## config.mk

```make
export PLATFORM = ihp-sg13g2
export DESIGN_NAME = rob_tag_scheduler
export DESIGN_NICKNAME = d
export VERILOG_FILES = /design/src/rtl/rob_pkg.sv /design/src/rtl/rob_tag_scheduler.sv
export SDC_FILE = /design/constraint.sdc
export NUM_CORES = 1
export LEC_CHECK = 0
export BUFFER_PORTS_ARGS = -buffer_cell sg13g2_buf_2
export CAP_MARGIN = 5
export CELL_PAD_IN_SITES_DETAIL_PLACEMENT = 1
export CELL_PAD_IN_SITES_GLOBAL_PLACEMENT = 2
export CORE_MARGIN = 20
export CORE_UTILIZATION = 45
export CTS_CLUSTER_DIAMETER = 50
export DETAILED_ROUTE_END_ITERATION = 10
export PLACE_DENSITY_LB_ADDON = 0.1
export SLEW_MARGIN = 5
export SYNTH_ARGS = -nofsm -noshare
export SYNTH_HDL_FRONTEND = slang
export SYNTH_SLANG_ARGS = --single-unit
```

## constraint.sdc

```tcl
create_clock -name clk -period 1.55 [get_ports clk]
set_input_delay 0.0775 -clock clk [delete_from_list [all_inputs] [get_ports clk]]
set_output_delay 0.0775 -clock clk [all_outputs]
set_load 0.005 [all_outputs]
```

## src/rtl/rob_pkg.sv

```systemverilog
// Shared types for the ROB tag scheduler: slot states, AXI resp codes, and
// the resp severity merge used while accumulating a burst.
package rob_pkg;

  typedef enum logic [1:0] {
    TAG_FREE    = 2'd0,
    TAG_PENDING = 2'd1,
    TAG_DONE    = 2'd2
  } tag_state_e;

  localparam logic [1:0] RESP_OKAY   = 2'd0;
  localparam logic [1:0] RESP_EXOKAY = 2'd1;
  localparam logic [1:0] RESP_SLVERR = 2'd2;
  localparam logic [1:0] RESP_DECERR = 2'd3;

  // Severity order DECERR > SLVERR > EXOKAY > OKAY.
  function automatic logic [1:0] resp_max(input logic [1:0] a, input logic [1:0] b);
    if (a == RESP_DECERR || b == RESP_DECERR) return RESP_DECERR;
    if (a == RESP_SLVERR || b == RESP_SLVERR) return RESP_SLVERR;
    if (a == RESP_EXOKAY || b == RESP_EXOKAY) return RESP_EXOKAY;
    return RESP_OKAY;
  endfunction

endpackage

```

## src/rtl/rob_tag_scheduler.sv

```systemverilog
// Tag allocator/tracker for AXI reads; retires completed tags in allocation order.
// Last beat -> retire_valid after 2 cycles; retire outputs hold while !retire_ready.
module rob_tag_scheduler
  import rob_pkg::*;
#(
  parameter int ID_WIDTH   = 4,
  parameter int TAG_WIDTH  = 4,
  parameter int RESP_WIDTH = 2
) (
  input  logic                  clk,
  input  logic                  rst,
  input  logic                  alloc_req,
  input  logic [ID_WIDTH-1:0]   alloc_id,
  output logic                  alloc_gnt,
  output logic [TAG_WIDTH-1:0]  alloc_tag,
  input  logic                  cmpl_valid,
  input  logic                  cmpl_last,
  input  logic [TAG_WIDTH-1:0]  cmpl_tag,
  input  logic [RESP_WIDTH-1:0] cmpl_resp,
  output logic                  retire_valid,
  input  logic                  retire_ready,
  output logic [TAG_WIDTH-1:0]  retire_tag,
  output logic [ID_WIDTH-1:0]   retire_id,
  output logic [RESP_WIDTH-1:0] retire_resp,
  output logic [TAG_WIDTH:0]    outstanding,
  output logic                  full,
  output logic                  empty,
  output logic                  err_unexpected
);

  localparam int NUM_TAGS = 1 << TAG_WIDTH;
  localparam int PTR_W    = TAG_WIDTH + 1;

  logic [PTR_W-1:0]      head_q, head_d;
  logic [PTR_W-1:0]      tail_q, tail_d;
  tag_state_e            slot_state_q [NUM_TAGS];
  tag_state_e            slot_state_d [NUM_TAGS];
  logic [ID_WIDTH-1:0]   slot_id_q    [NUM_TAGS];
  logic [ID_WIDTH-1:0]   slot_id_d    [NUM_TAGS];
  logic [RESP_WIDTH-1:0] slot_resp_q  [NUM_TAGS];
  logic [RESP_WIDTH-1:0] slot_resp_d  [NUM_TAGS];

  logic                  retire_valid_q, retire_valid_d;
  logic [TAG_WIDTH-1:0]  retire_tag_q, retire_tag_d;
  logic [ID_WIDTH-1:0]   retire_id_q, retire_id_d;
  logic [RESP_WIDTH-1:0] retire_resp_q, retire_resp_d;
  logic                  err_q, err_d;

  logic [TAG_WIDTH-1:0]  head_idx;
  logic [TAG_WIDTH-1:0]  tail_idx;
  logic [PTR_W-1:0]      count;
  logic                  full_w;
  logic                  grant;
  logic                  load;

  assign head_idx = head_q[TAG_WIDTH-1:0];
  assign tail_idx = tail_q[TAG_WIDTH-1:0];
  assign count    = tail_q - head_q;
  assign full_w   = (count == PTR_W'(NUM_TAGS));
  // Grant sees only registered occupancy; a same-cycle retire frees space next cycle.
  assign grant    = alloc_req && !full_w;
  assign load     = (slot_state_q[head_idx] == TAG_DONE) && (!retire_valid_q || retire_ready);

  always_comb begin
    head_d         = head_q;
    tail_d         = tail_q;
    slot_state_d   = slot_state_q;
    slot_id_d      = slot_id_q;
    slot_resp_d    = slot_resp_q;
    retire_valid_d = retire_valid_q;
    retire_tag_d   = retire_tag_q;
    retire_id_d    = retire_id_q;
    retire_resp_d  = retire_resp_q;
    err_d          = err_q;

    if (cmpl_valid) begin
      if (slot_state_q[cmpl_tag] == TAG_PENDING) begin
        slot_resp_d[cmpl_tag] = resp_max(slot_resp_q[cmpl_tag], cmpl_resp);
        if (cmpl_last) begin
          slot_state_d[cmpl_tag] = TAG_DONE;
        end
      end else begin
        err_d = 1'b1;
      end
    end

    if (load) begin
      retire_valid_d         = 1'b1;
      retire_tag_d           = head_idx;
      retire_id_d            = slot_id_q[head_idx];
      retire_resp_d          = slot_resp_q[head_idx];
      slot_state_d[head_idx] = TAG_FREE;
      head_d                 = head_q + PTR_W'(1);
    end else if (retire_valid_q && retire_ready) begin
      retire_valid_d = 1'b0;
    end

    // The tail slot is FREE whenever a grant is possible, so it never collides
    // with the head slot being retired.
    if (grant) begin
      slot_state_d[tail_idx] = TAG_PENDING;
      slot_id_d[tail_idx]    = alloc_id;
      slot_resp_d[tail_idx]  = RESP_OKAY;
      tail_d                 = tail_q + PTR_W'(1);
    end
  end

  always_ff @(posedge clk or negedge rst) begin
    if (!rst) begin
      head_q         <= '0;
      tail_q         <= '0;
      retire_valid_q <= 1'b0;
      retire_tag_q   <= '0;
      retire_id_q    <= '0;
      retire_resp_q  <= '0;
      err_q          <= 1'b0;
      for (int i = 0; i < NUM_TAGS; i++) begin
        slot_state_q[i] <= TAG_FREE;
        slot_id_q[i]    <= '0;
        slot_resp_q[i]  <= '0;
      end
    end else begin
      head_q         <= head_d;
      tail_q         <= tail_d;
      retire_valid_q <= retire_valid_d;
      retire_tag_q   <= retire_tag_d;
      retire_id_q    <= retire_id_d;
      retire_resp_q  <= retire_resp_d;
      err_q          <= err_d;
      slot_state_q   <= slot_state_d;
      slot_id_q      <= slot_id_d;
      slot_resp_q    <= slot_resp_d;
    end
  end

  assign alloc_gnt      = grant;
  assign alloc_tag      = tail_idx;
  assign retire_valid   = retire_valid_q;
  assign retire_tag     = retire_tag_q;
  assign retire_id      = retire_id_q;
  assign retire_resp    = retire_resp_q;
  assign outstanding    = count;
  assign full           = full_w;
  assign empty          = (count == '0);
  assign err_unexpected = err_q;

  a_retire_hold : assert property (@(posedge clk) disable iff (!rst)
    (retire_valid_q && !retire_ready) |=> (retire_valid_q && $stable(retire_tag_q)
      && $stable(retire_id_q) && $stable(retire_resp_q)));

  a_count_bound : assert property (@(posedge clk) disable iff (!rst)
    count <= PTR_W'(NUM_TAGS));

endmodule

```

==> results of run 1 <==
[path summary, 6_finish.rpt]
path | startpoint | end | slack [ps] | cells after the start
hold reg to reg | tail_q[4] | tail_q[4] | 290 | 1
max in group asynchronous | rst | slot_id_q[36] | 1020 | 3
setup reg to reg | head_q[0] | slot_state_q[13] | -10 | 8
setup / recovery | head_q[0] | slot_state_q[13] | -10 | 8
hold / removal | cmpl_resp[1] | slot_resp_q[27] | 50 | 3
min in group asynchronous | rst | slot_resp_q[20] | 140 | 2
[registers in the layout (all words and copies together), names as in the netlist]
signal          count
slot_state_q       32
retire_id           4
err_unexpected      1
retire_tag          4
retire_valid        1
retire_resp         2
slot_resp_q        32
tail_q              5
head_q              5
slot_id_q          64
[cell type report]
cell class | count | area [um^2]
Clock buffer | 49 | 1504
Clock inverter | 10 | 54.43
Fill cell | 1888 | 14130
Inverter | 39 | 221.4
Multi-Input combinational cell | 415 | 6535
Sequential cell | 150 | 7377
Timing Repair Buffer | 224 | 2330
[synth_stat cells, drive strengths merged (11+ instances only)]
master	n
o21ai	12
mux4	55
nor4	11
a221oi	18
inv	39
dfrbpq	150
mux2	72
buf	82
nand3	26
nor3	23
and3	17
nor2	16
a21o	28
a21oi	36
and2	22
nand2	25
[layout by cell type, fill, tap and decap left out, types with 2 or more instances in the layout]
cell and n:
dfrbpq_1 134, buf_1 111, mux2_1 72, buf_2 70
mux4_1 55, buf_8 54, inv_1 46, a21oi_1 33
a21o_1 28, nand3_1 26, nor3_1 19, a221oi_1 18
buf_16 18, nand2_1 17, nor2_1 16, dfrbpq_2 16
and3_1 15, and2_1 15, buf_4 13, o21ai_1 12
xnor2_1 10, a22oi_1 10, nand2b_1 8, nand2_2 8
xor2_1 7, nor2b_1 7, and2_2 7, nor4_2 7
dlygate4sd3_1 7, nor3_2 4, nor4_1 4, a21oi_2 3
or2_1 3, and4_1 3, nor2b_2 2, inv_2 2
and3_2 2
[metal layers]
layer / global-route usage / vias up
Metal3: 0.1524 / 118
Metal5: 0 / -
Metal4: 0.002268 / 2
Metal2: 0.2356 / 3151
Metal1: - / 3060
[kinds of logic after synthesis]
family	count (synthesis)	synth area share
AND/OR/NAND/NOR	167	0.1093
flip-flops	150	0.4965
multiplexers	127	0.2298
buffers and inverters	121	0.06926
AO/OA/AOI/OAI	104	0.07843
XOR/XNOR	17	0.01667
[per-stage QoR]
stage / instance area (um^2) / setup slack, ps / std cells
after global placement: 15790 / -161.7 / 792
after CTS: 17690 / -41.99 / 866
after global routing: 18020 / -135.6 / 887
final: 18020 / -10.64 / 887
after floorplan: 14800 / 101.2 / 686
after detailed placement: 15790 / -187.8 / 792
[repair_timing]
action | in CTS | in global routing
pin swaps | 6 | 22
gates resized for setup | 28 | 48
endpoints found under the setup margin | 31 | 74
setup buffers | 8 | 23
hold endpoints to repair | 16 | 0
gates cloned | 0 | 0
hold buffers | 7 | 0
[worst max-delay path: cells and delay by family, from the launching register on]
| family | cells | cell delay [ps] |
|---|---|---|
| buffers and inverters | 2 | 170 |
| DFF | 1 | 200 |
| AOI/OAI and AO/OA | 1 | 150 |
| and+or+nand+nor | 3 | 510 |
| muxes | 2 | 380 |
[power by group through the flow]
| stage | combinational [uW] | sequential [uW] | clock [uW] |
|---|---|---|---|
| after floorplan | 4140 | 8150 | 0 |
| after global placement | 5600 | 8460 | 0 |
| after detailed placement | 5720 | 8510 | 0 |
| after CTS | 6010 | 8500 | 4480 |
| after global routing | 6690 | 8660 | 4670 |
| final | 6240 | 8520 | 4470 |
==> out/qor.csv, run 1 <==
stage,metric,value,unit
drt,highest routed layer,Metal5,
drt,routed wire length,35430,um
drt,Metal3 WL post-DR,15540,um
clocking,Clock Latency Late Sink,370,ps
power_and_ir_drop,sw power,4900,uW
power_and_ir_drop,post-layout total power,19230,uW
drt,DR WL Metal4,820,um
sta,clk_skew,8.067,ps
job,# Max-Cap Violations,0,
sta,"Min Clock Period, post-route",1561,ps
clocking,CTS sink count,150,
clocking,TritonCTS Buffers,49,
yosys,Synth Flop Type,dfrbpq_1,
drt,Metal2 Wirelength,19070,um
sta,Final Hold Fails,0,
clocking,CTS tree,done,
sta,pins over their fanout limit,1,
setup_path,CP max stage cell,nor2_1,
sta,slew of the pin with the lowest slew margin,305.3,ps
yosys,Ys Warns,1,
placement,RePlAce Congestion,0.4670,
hold_path,min-delay worst type,in -> reg,
setup_path,"critical path, cell by cell","buf_8, buf_16, mux4_1, mux4_1, and3_2, nand2_1, nor2_1, a221oi_1",
floorplanning,site row count,47,
sta,Setup TNS,-30.35,ps
drt,Vias,6331,
global_route,GR Overflow Total,0,
floorplanning,Placeable Area,32150,um^2
final_layout,ANT cells,0,
sta,Achievable Freq,640.8,MHz
setup_path,most frequent CP cell,mux4_1,
floorplanning,initial core utilization,0.4604,
setup_path,CP Max Fanout,8,
drt,drt via density,7.138,
yosys,sequential fraction of the synthesis area,0.4965,
floorplanning,full die area,49000,um^2
floorplanning,DIE HEIGHT,221.4,um
setup_path,Worst setup EP type,flip-flop,
floorplanning,Die X,221.4,um
yosys,Synth top area share,0.4965,
clocking,number of H-tree levels,5,
drt,WL/cell,39.94,um
sta,max_slew headroom,0.8782,
power_and_ir_drop,largest vdd supply drop,0.01372,V
yosys,syn nets,702,
setup_path,WP data arrival,1790,ps
global_route,initial antenna violation count,0,
sta,final setup vio count,5,
placement,I/O Buffers,39,
yosys,post-synthesis cell count,686,
final_layout,Area growth syn-to-layout,21.76,%
clocking,CTS Buffer Depth,3,
setup_path,CP peak stage delay,240,ps
power_and_ir_drop,power density cells,1067,nW/um^2
setup_path,Critical Path Source Type,flip-flop,
sta,"crit path setup slack, layout",-10.64,ps
global_route,Global Route Usage Sum,0.09528,
clocking,root buf cell,buf_8,
final_layout,final core occ,0.5606,
yosys,Mean Syn Cell Area,21.58,um^2
power_and_ir_drop,clock share of power,0.233,
drt,First-pass DRT Iterations,4,
power_and_ir_drop,Switching Fraction,0.2548,
power_and_ir_drop,leakage,0.9529,uW
clocking,Clock transition at path regs,30,ps
floorplanning,Top Ports,40,
sta,RSZ-0062 raised after global routing,true,
yosys,Yosys cell types,32,
final_layout,fraction of layout cells with a size suffix above 1,0.2345,
sta,final max-slew violation count,0,
yosys,"top cells by area, synth","dfrbpq_1 (50%), mux4_1 (14%), mux2_1 (8.8%)",
yosys,Seq cells post-synth,150,
yosys,dominant cell type by area after synthesis,dfrbpq_1,
sta,final worst path period share,1.007,
status,failing checks,"max-fanout violations, negative setup slack",
floorplanning,TAP cells,0,
power_and_ir_drop,logic gate share of total power,0.324,
status,status,"finished, violations left",
power_and_ir_drop,Int Pwr,14330,uW
setup_path,CP Class,reg -> reg,
global_route,vias in the first global route,6665,
yosys,mapped cell area,14800,um^2
drt,initial drt markers,334,
final_layout,nets,895,
drt,post-route ant nets,0,
placement,hpwl dp,25940,um
global_route,pin count of the biggest net entering global routing,17,
power_and_ir_drop,Flop pwr share,0.443,
global_route,first-pass GRT wire length,52070,um
setup_path,Critical Path RT,1780,ps
sta,worst hold margin,45.79,ps
drt,drc violations,0,
Power figures use the tool's default switching activity.
==> run 2, diff against run 1 <==
==> constraint.sdc (replaced) <==
create_clock -name clk -period 1.55 [get_ports clk]
set_input_delay 0.2325 -clock clk [delete_from_list [all_inputs] [get_ports clk]]
set_output_delay 0.2325 -clock clk [all_outputs]
set_load 0.005 [all_outputs]
==> out/qor.csv, run 2 (synthesis gave the netlist of run 1 again) <==
stage,metric,value,unit,change
placement,hpwl dp,26530,um,was 25940 um
sta,clk_skew,10.28,ps,was 8.067 ps
status,status,"finished, violations left",,unchanged
final_layout,nets,932,,was 895
global_route,GR Overflow Total,0,,unchanged
sta,max_slew headroom,0.8910,,was 0.8782
placement,RePlAce Congestion,0.4600,,was 0.4670
drt,Vias,6349,,was 6331
global_route,first-pass GRT wire length,52800,um,was 52070 um
job,# Max-Cap Violations,0,,unchanged
final_layout,Area growth syn-to-layout,27.65,%,was 21.76%
setup_path,Critical Path Source Type,flip-flop,,unchanged
final_layout,max FFs per register,64,,unchanged
final_layout,ANT cells,0,,unchanged
power_and_ir_drop,clock share of power,0.226,,was 0.233
power_and_ir_drop,post-layout total power,19830,uW,was 19230 uW
drt,drc violations,0,,unchanged
power_and_ir_drop,largest vdd supply drop,0.01293,V,was 0.01372 V
sta,worst hold margin,58.97,ps,was 45.79 ps
floorplanning,Placeable Area,32150,um^2,unchanged
final_layout,registers with the most flip-flops,"slot_id_q: 64 flops, slot_resp_q: 32 flops, slot_state_q: 32 flops",,unchanged
power_and_ir_drop,sw power,5056,uW,was 4900 uW
hold_path,hold path startpoint,cmpl_valid,,was cmpl_resp[1]
sta,"Min Clock Period, post-route",1696,ps,was 1561 ps
global_route,Global Route Usage Sum,0.09716,,was 0.09528
sta,RSZ-0062 raised after global routing,true,,unchanged
final_layout,"commonest cells after routing, fill and taps aside","dfrbpq_1 (145), buf_1 (127), buf_8 (83)",,"was dfrbpq_1 (134), buf_1 (111), mux2_1 (72)"
setup_path,Worst setup EP type,output pin,,was flip-flop
drt,WL/cell,39.10,um,was 39.94 um
drt,First-pass DRT Iterations,4,,unchanged
sta,slew of the pin with the lowest slew margin,273.4,ps,was 305.3 ps
clocking,CTS tree,done,,unchanged
floorplanning,Top Ports,40,,unchanged
clocking,# hold bufs at CTS,0,,was 7
drt,post-route ant nets,0,,unchanged
sta,Achievable Freq,589.8,MHz,was 640.8 MHz
setup_path,WP data arrival,1460,ps,was 1790 ps
hold_path,min-delay worst type,in -> reg,,unchanged
floorplanning,Die X,221.4,um,unchanged
power_and_ir_drop,logic gate share of total power,0.346,,was 0.324
placement,pre-CTS WS,-202.6,ps,was -187.8 ps
sta,final max-slew violation count,0,,unchanged
global_route,vias in the first global route,6757,,was 6665
power_and_ir_drop,Flop pwr share,0.428,,was 0.443
final_layout,Filler Cell Count,1871,,was 1888
global_route,pin count of the biggest net entering global routing,17,,unchanged
setup_path,CP Max Fanout,4,,was 8
placement,I/O Buffers,39,,unchanged
clocking,CTS Buffer Depth,3,,unchanged
floorplanning,site row count,47,,unchanged
placement,dpl cells,817,,was 792
drt,initial drt markers,299,,was 334
power_and_ir_drop,Switching Fraction,0.2550,,was 0.2548
floorplanning,initial core utilization,0.4604,,unchanged
power_and_ir_drop,leakage,0.9138,uW,was 0.9529 uW
final_layout,"commonest non-fill, non-tap cell in the layout",dfrbpq_1,,unchanged
drt,drt via density,6.871,,was 7.138
global_route,initial antenna violation count,0,,unchanged
sta,pins over their fanout limit,1,,unchanged
clocking,TritonCTS Buffers,49,,unchanged
clocking,Clock Latency Late Sink,370,ps,about the same
sta,Final Hold Fails,0,,unchanged
final_layout,fraction of layout cells with a size suffix above 1,0.2706,,was 0.2345
sta,final worst path period share,1.094,,was 1.007
setup_path,Critical Path RT,1320,ps,was 1780 ps
clocking,Clock transition at path regs,30,ps,about the same
sta,"crit path setup slack, layout",-145.6,ps,was -10.64 ps
sta,final setup vio count,89,,was 5
setup_path,CP Launch Point,head_q[1],,was head_q[0]
final_layout,"Most flops, register",slot_id_q,,unchanged
setup_path,reg-to-reg startpoint,head_q[1],,was head_q[0]
power_and_ir_drop,Int Pwr,14770,uW,was 14330 uW
clocking,number of H-tree levels,5,,unchanged
floorplanning,TAP cells,0,,unchanged
floorplanning,full die area,49000,um^2,unchanged
status,failing checks,"max-fanout violations, negative setup slack",,unchanged
floorplanning,DIE HEIGHT,221.4,um,unchanged
power_and_ir_drop,power density cells,1049,nW/um^2,was 1067 nW/um^2
clocking,CTS sink count,150,,unchanged
clocking,root buf cell,buf_8,,unchanged
final_layout,Post-Layout Cell Count,924,,was 887
drt,routed wire length,36130,um,was 35430 um
setup_path,CP Class,reg -> out,,was reg -> reg
==> run 2: cell types whose count changed in the layout (fill, tap and decap cells not counted), sizes merged <==
cell / before / now
dlygate4sd3: 7 / 0
buf: 266 / 310
==> run 2: metal layers <==
metal	vias to the layer above	GRT usage	wire [um]
Metal5	-	0	9
Metal4	4	0.004263	959
Metal3	112	0.1503	15110
Metal2	3090	0.2449	20050
Metal1	3143	-	-
==> run 2: path summary, 6_finish.rpt <==
kind	depth (start not counted)	to	slack, ps
setup reg to reg	12	retire_id[0]	-140
hold / removal	3	err_unexpected	60
max in group asynchronous	3	slot_state_q[0]	880
hold reg to reg	1	err_unexpected	280
setup / recovery	9	outstanding[4]	-150
min in group asynchronous	2	slot_id_q[46]	220
==> run 2: power groups by stage <==
stage | sequential, uW | clock [uW] | combinational, uW
after global placement | 8430 | 0 | 5690
after detailed placement | 8510 | 0 | 5800
after CTS | 8470 | 4490 | 6140
after global routing | 8620 | 4690 | 7330
after floorplan | 8150 | 0 | 4140
final | 8490 | 4480 | 6860
==> run 2: layout make-up <==
cell class / count / area (um^2) / area share
clock inverters: 10 / 54.43 / 0.002881
inverters: 39 / 215.9 / 0.01143
flip-flops and latches: 150 / 7357 / 0.3894
repair buffers: 261 / 3110 / 0.1646
multi-input cells: 415 / 6653 / 0.3521
clock buffers: 49 / 1504 / 0.07960
==> run 2: critical path: stages (launching register included) <==
cell	delay, ps
dfrbpq_2	210
buf_8	90
nand2b_1	70
a21oi_2	90
o21ai_1	120
o21ai_1	150
a21oi_2	100
buf_1	80
or2_1	100
buf_2	80
==> run 2: timing repair <==
action,CTS,global route
setup buffers,15,36
pin swaps,11,33
setup endpoints to repair,10,117
gates resized for setup,29,113
hold endpoints to repair,0,0
==> run 2: stage by stage <==
step | instance area [um^2] | TNS [ps] | util
final | 18900 | -5944 | 0.5877
after CTS | 17910 | -413.6 | 0.5571
after floorplan | 14800 | 0 | -
after global routing | 18900 | -15250 | 0.5877
after detailed placement | 16120 | -8422 | 0.5015
after global placement | 16120 | -5182 | 0.5015
==> run 3, diff against run 2 <==
- REMOVE_ABC_BUFFERS: unset -> 1
==> out/qor.csv, run 3 (synthesis gave the netlist of run 1 again) <==
stage,metric,value,unit,change
status,status,"finished, violations left",,unchanged
status,failing checks,"max-fanout violations, negative setup slack",,unchanged
sta,pins over their fanout limit,1,,unchanged
floorplanning,DIE HEIGHT,221.4,um,unchanged
setup_path,WP data arrival,1500,ps,was 1460 ps
power_and_ir_drop,largest vdd supply drop,0.02218,V,was 0.01293 V
job,# Max-Cap Violations,0,,unchanged
sta,final setup vio count,21,,was 89
clocking,TritonCTS Buffers,49,,unchanged
sta,RSZ-0062 raised after global routing,true,,unchanged
floorplanning,full die area,49000,um^2,unchanged
global_route,GR Overflow Total,0,,unchanged
final_layout,nets,927,,was 932
placement,I/O Buffers,39,,unchanged
setup_path,Critical Path Source Type,flip-flop,,unchanged
floorplanning,site row count,47,,unchanged
setup_path,CP Class,reg -> out,,unchanged
final_layout,fraction of layout cells with a size suffix above 1,0.2546,,was 0.2706
sta,"crit path setup slack, layout",-182.3,ps,was -145.6 ps
hold_path,WHS Endpoint,err_unexpected,,unchanged
global_route,gr busiest metal,Metal2,,unchanged
clocking,CTS Buffer Depth,3,,unchanged
setup_path,RR Endpoint,slot_id_q[4],,was retire_id[0]
global_route,initial antenna violation count,0,,unchanged
hold_path,min-delay worst type,in -> reg,,unchanged
setup_path,Worst setup EP type,output pin,,unchanged
final_layout,Final Instance Area,18530,um^2,was 18900 um^2
floorplanning,initial core utilization,0.4604,,unchanged
final_layout,"Most flops, register",slot_id_q,,unchanged
hold_path,hold path startpoint,cmpl_valid,,unchanged
floorplanning,Top Ports,40,,unchanged
clocking,Clock Latency Late Sink,370,ps,about the same
final_layout,max FFs per register,64,,unchanged
floorplanning,Placeable Area,32150,um^2,unchanged
setup_path,worst path buffer plus inverter count,2,,was 3
sta,Final Hold Fails,0,,unchanged
placement,hpwl dp,26090,um,was 26530 um
setup_path,reg-to-reg startpoint,head_q[1],,unchanged
clocking,number of H-tree levels,5,,unchanged
global_route,vias in the first global route,6898,,was 6757
global_route,GR Layer Usage Metal2,0.2438,,was 0.2449
clocking,Clock transition at path regs,20,ps,was 30 ps
sta,Setup TNS,-876.5,ps,was -5944 ps
placement,dpl cell area,16020,um^2,was 16120 um^2
clocking,CTS tree,done,,unchanged
global_route,pin count of the biggest net entering global routing,17,,unchanged
final_layout,Area growth syn-to-layout,25.15,%,was 27.65%
floorplanning,Die X,221.4,um,unchanged
setup_path,Top delay family on crit path,compound AO/OA/AOI/OAI gates,,unchanged
setup_path,CP peak stage delay,200,ps,was 210 ps
final_layout,registers with the most flip-flops,"slot_id_q: 64 flops, slot_resp_q: 32 flops, slot_state_q: 32 flops",,unchanged
placement,pre-CTS WS,-174.5,ps,was -202.6 ps
hold_path,Hold Path Stages,3,,unchanged
setup_path,CP Max Fanout,4,,unchanged
global_route,Global Route Usage Sum,0.09817,,was 0.09716
placement,RePlAce Congestion,0.4805,,was 0.4600
sta,Achievable Freq,577.3,MHz,was 589.8 MHz
sta,"Min Clock Period, post-route",1732,ps,was 1696 ps
drt,Vias,6446,,was 6349
final_layout,"commonest cells after routing, fill and taps aside","dfrbpq_1 (142), buf_1 (121), buf_2 (78)",,"was dfrbpq_1 (145), buf_1 (127), buf_8 (83)"
drt,routed wire length,36110,um,was 36130 um
drt,WL/cell,39.29,um,was 39.10 um
drt,drc violations,0,,unchanged
drt,drt via density,7.014,,was 6.871
floorplanning,TAP cells,0,,unchanged
setup_path,CP max stage cell,dfrbpq_2,,unchanged
sta,slew of the pin with the lowest slew margin,317.1,ps,was 273.4 ps
final_layout,ANT cells,0,,unchanged
global_route,first-pass GRT wire length,53400,um,was 52800 um
clocking,# hold bufs at CTS,0,,unchanged
clocking,CTS sink count,150,,unchanged
sta,clk_skew,5.808,ps,was 10.28 ps
global_route,grt Metal4 use,0.001088,,was 0.004263
power_and_ir_drop,power density cells,1068,nW/um^2,was 1049 nW/um^2
drt,First-pass DRT Iterations,5,,was 4
setup_path,reg-to-reg setup timing slack,-60,ps,was -140 ps
drt,post-route ant nets,0,,unchanged
clocking,root buf cell,buf_8,,unchanged
setup_path,Worst R2R Path Depth,12,,unchanged
power_and_ir_drop,leakage,0.9252,uW,was 0.9138 uW
setup_path,Critical Path RT,1320,ps,about the same
global_route,Global Route Metal3 Usage,0.1572,,was 0.1503
drt,initial drt markers,297,,was 299
final_layout,"commonest non-fill, non-tap cell in the layout",dfrbpq_1,,unchanged
setup_path,"critical path, cell by cell","buf_8, nand2b_1, a21oi_2, o21ai_1, o21ai_1, a21oi_2, nor4_2, buf_2",,"was buf_8, nand2b_1, a21oi_2, o21ai_1, o21ai_1, a21oi_2, buf_1, or2_1, buf_2"
sta,final worst path period share,1.118,,was 1.094
sta,max_slew headroom,0.8735,,was 0.8910
sta,final max-slew violation count,0,,unchanged
[run 3: cell types whose count changed in the layout (fill, tap and decap cells not counted), moves of 3 or more]
cell	before	now
dfrbpq_1	145	142
nor3_2	14	6
and2_2	12	8
buf_16	21	18
dfrbpq_2	5	8
buf_2	67	78
and2_1	10	14
buf_8	83	73
buf_4	12	15
nor3_1	9	17
a21oi_1	27	34
buf_1	127	121
a21oi_2	9	2
[run 3: timing repair]
| item | in CTS | in global routing |
|---|---|---|
| setup buffers | 17 | 27 |
| setup endpoints to repair | 28 | 101 |
| resized for setup | 38 | 66 |
| pin swaps | 10 | 29 |
| cloned | 0 | 0 |
[run 3: how the worst max path moves through the flow]
| stage | from | to | slack, ps | cells after the start |
|---|---|---|---|---|
| after global routing | head_q[1] | empty | -300 | 8 |
| after detailed placement | cmpl_tag[0] | slot_state_q[15] | -170 | 9 |
| after CTS | head_q[1] | empty | -150 | 8 |
| after floorplan | head_q[0] | slot_id_q[10] | -1070 | 6 |
| after global placement | cmpl_tag[0] | slot_state_q[15] | -130 | 9 |
| final | head_q[1] | empty | -180 | 8 |
[run 3: tightest hold or removal path, delay by kind of cell]
family / cells / cell delay [ps]
buf+inv: 1 / 70
compound gates: 1 / 40
simple gates: 1 / 50
[run 3: area by class of cell]
class | count | area [um^2]
clock buffers | 49 | 1504
clock inverters | 10 | 54.43
fillers | 1887 | 13620
inverters | 39 | 221.4
multi-input cells | 415 | 6545
flip-flops and latches | 150 | 7363
repair buffers | 256 | 2838
[run 3: power breakdown]
part,total (uW),internal [uW],switching [uW]
sequential,8530,7690,833
clock,4480,3080,1400
combinational,6770,3960,2810
total,19800,14700,5050
[run 3: metrics by stage]
| step | cells | utilization | total power, uW | hold WS [ps] |
|---|---|---|---|---|
| after global placement | 816 | 0.4984 | 14130 | 273.7 |
| final | 919 | 0.5762 | 19780 | 63.63 |
| after CTS | 892 | 0.5554 | 19170 | 41.92 |
| after global routing | 919 | 0.5762 | 20610 | 46.22 |
| after detailed placement | 816 | 0.4984 | 14320 | 280.9 |
| after floorplan | 604 | - | 12160 | 263.8 |
[run 3: layer usage]
| layer | share of wire | wire, um |
|---|---|---|
| Metal5 | 0.00033 | 12 |
| Metal2 | 0.53 | 19130 |
| Metal4 | 0.025 | 916 |
| Metal3 | 0.44 | 16050 |
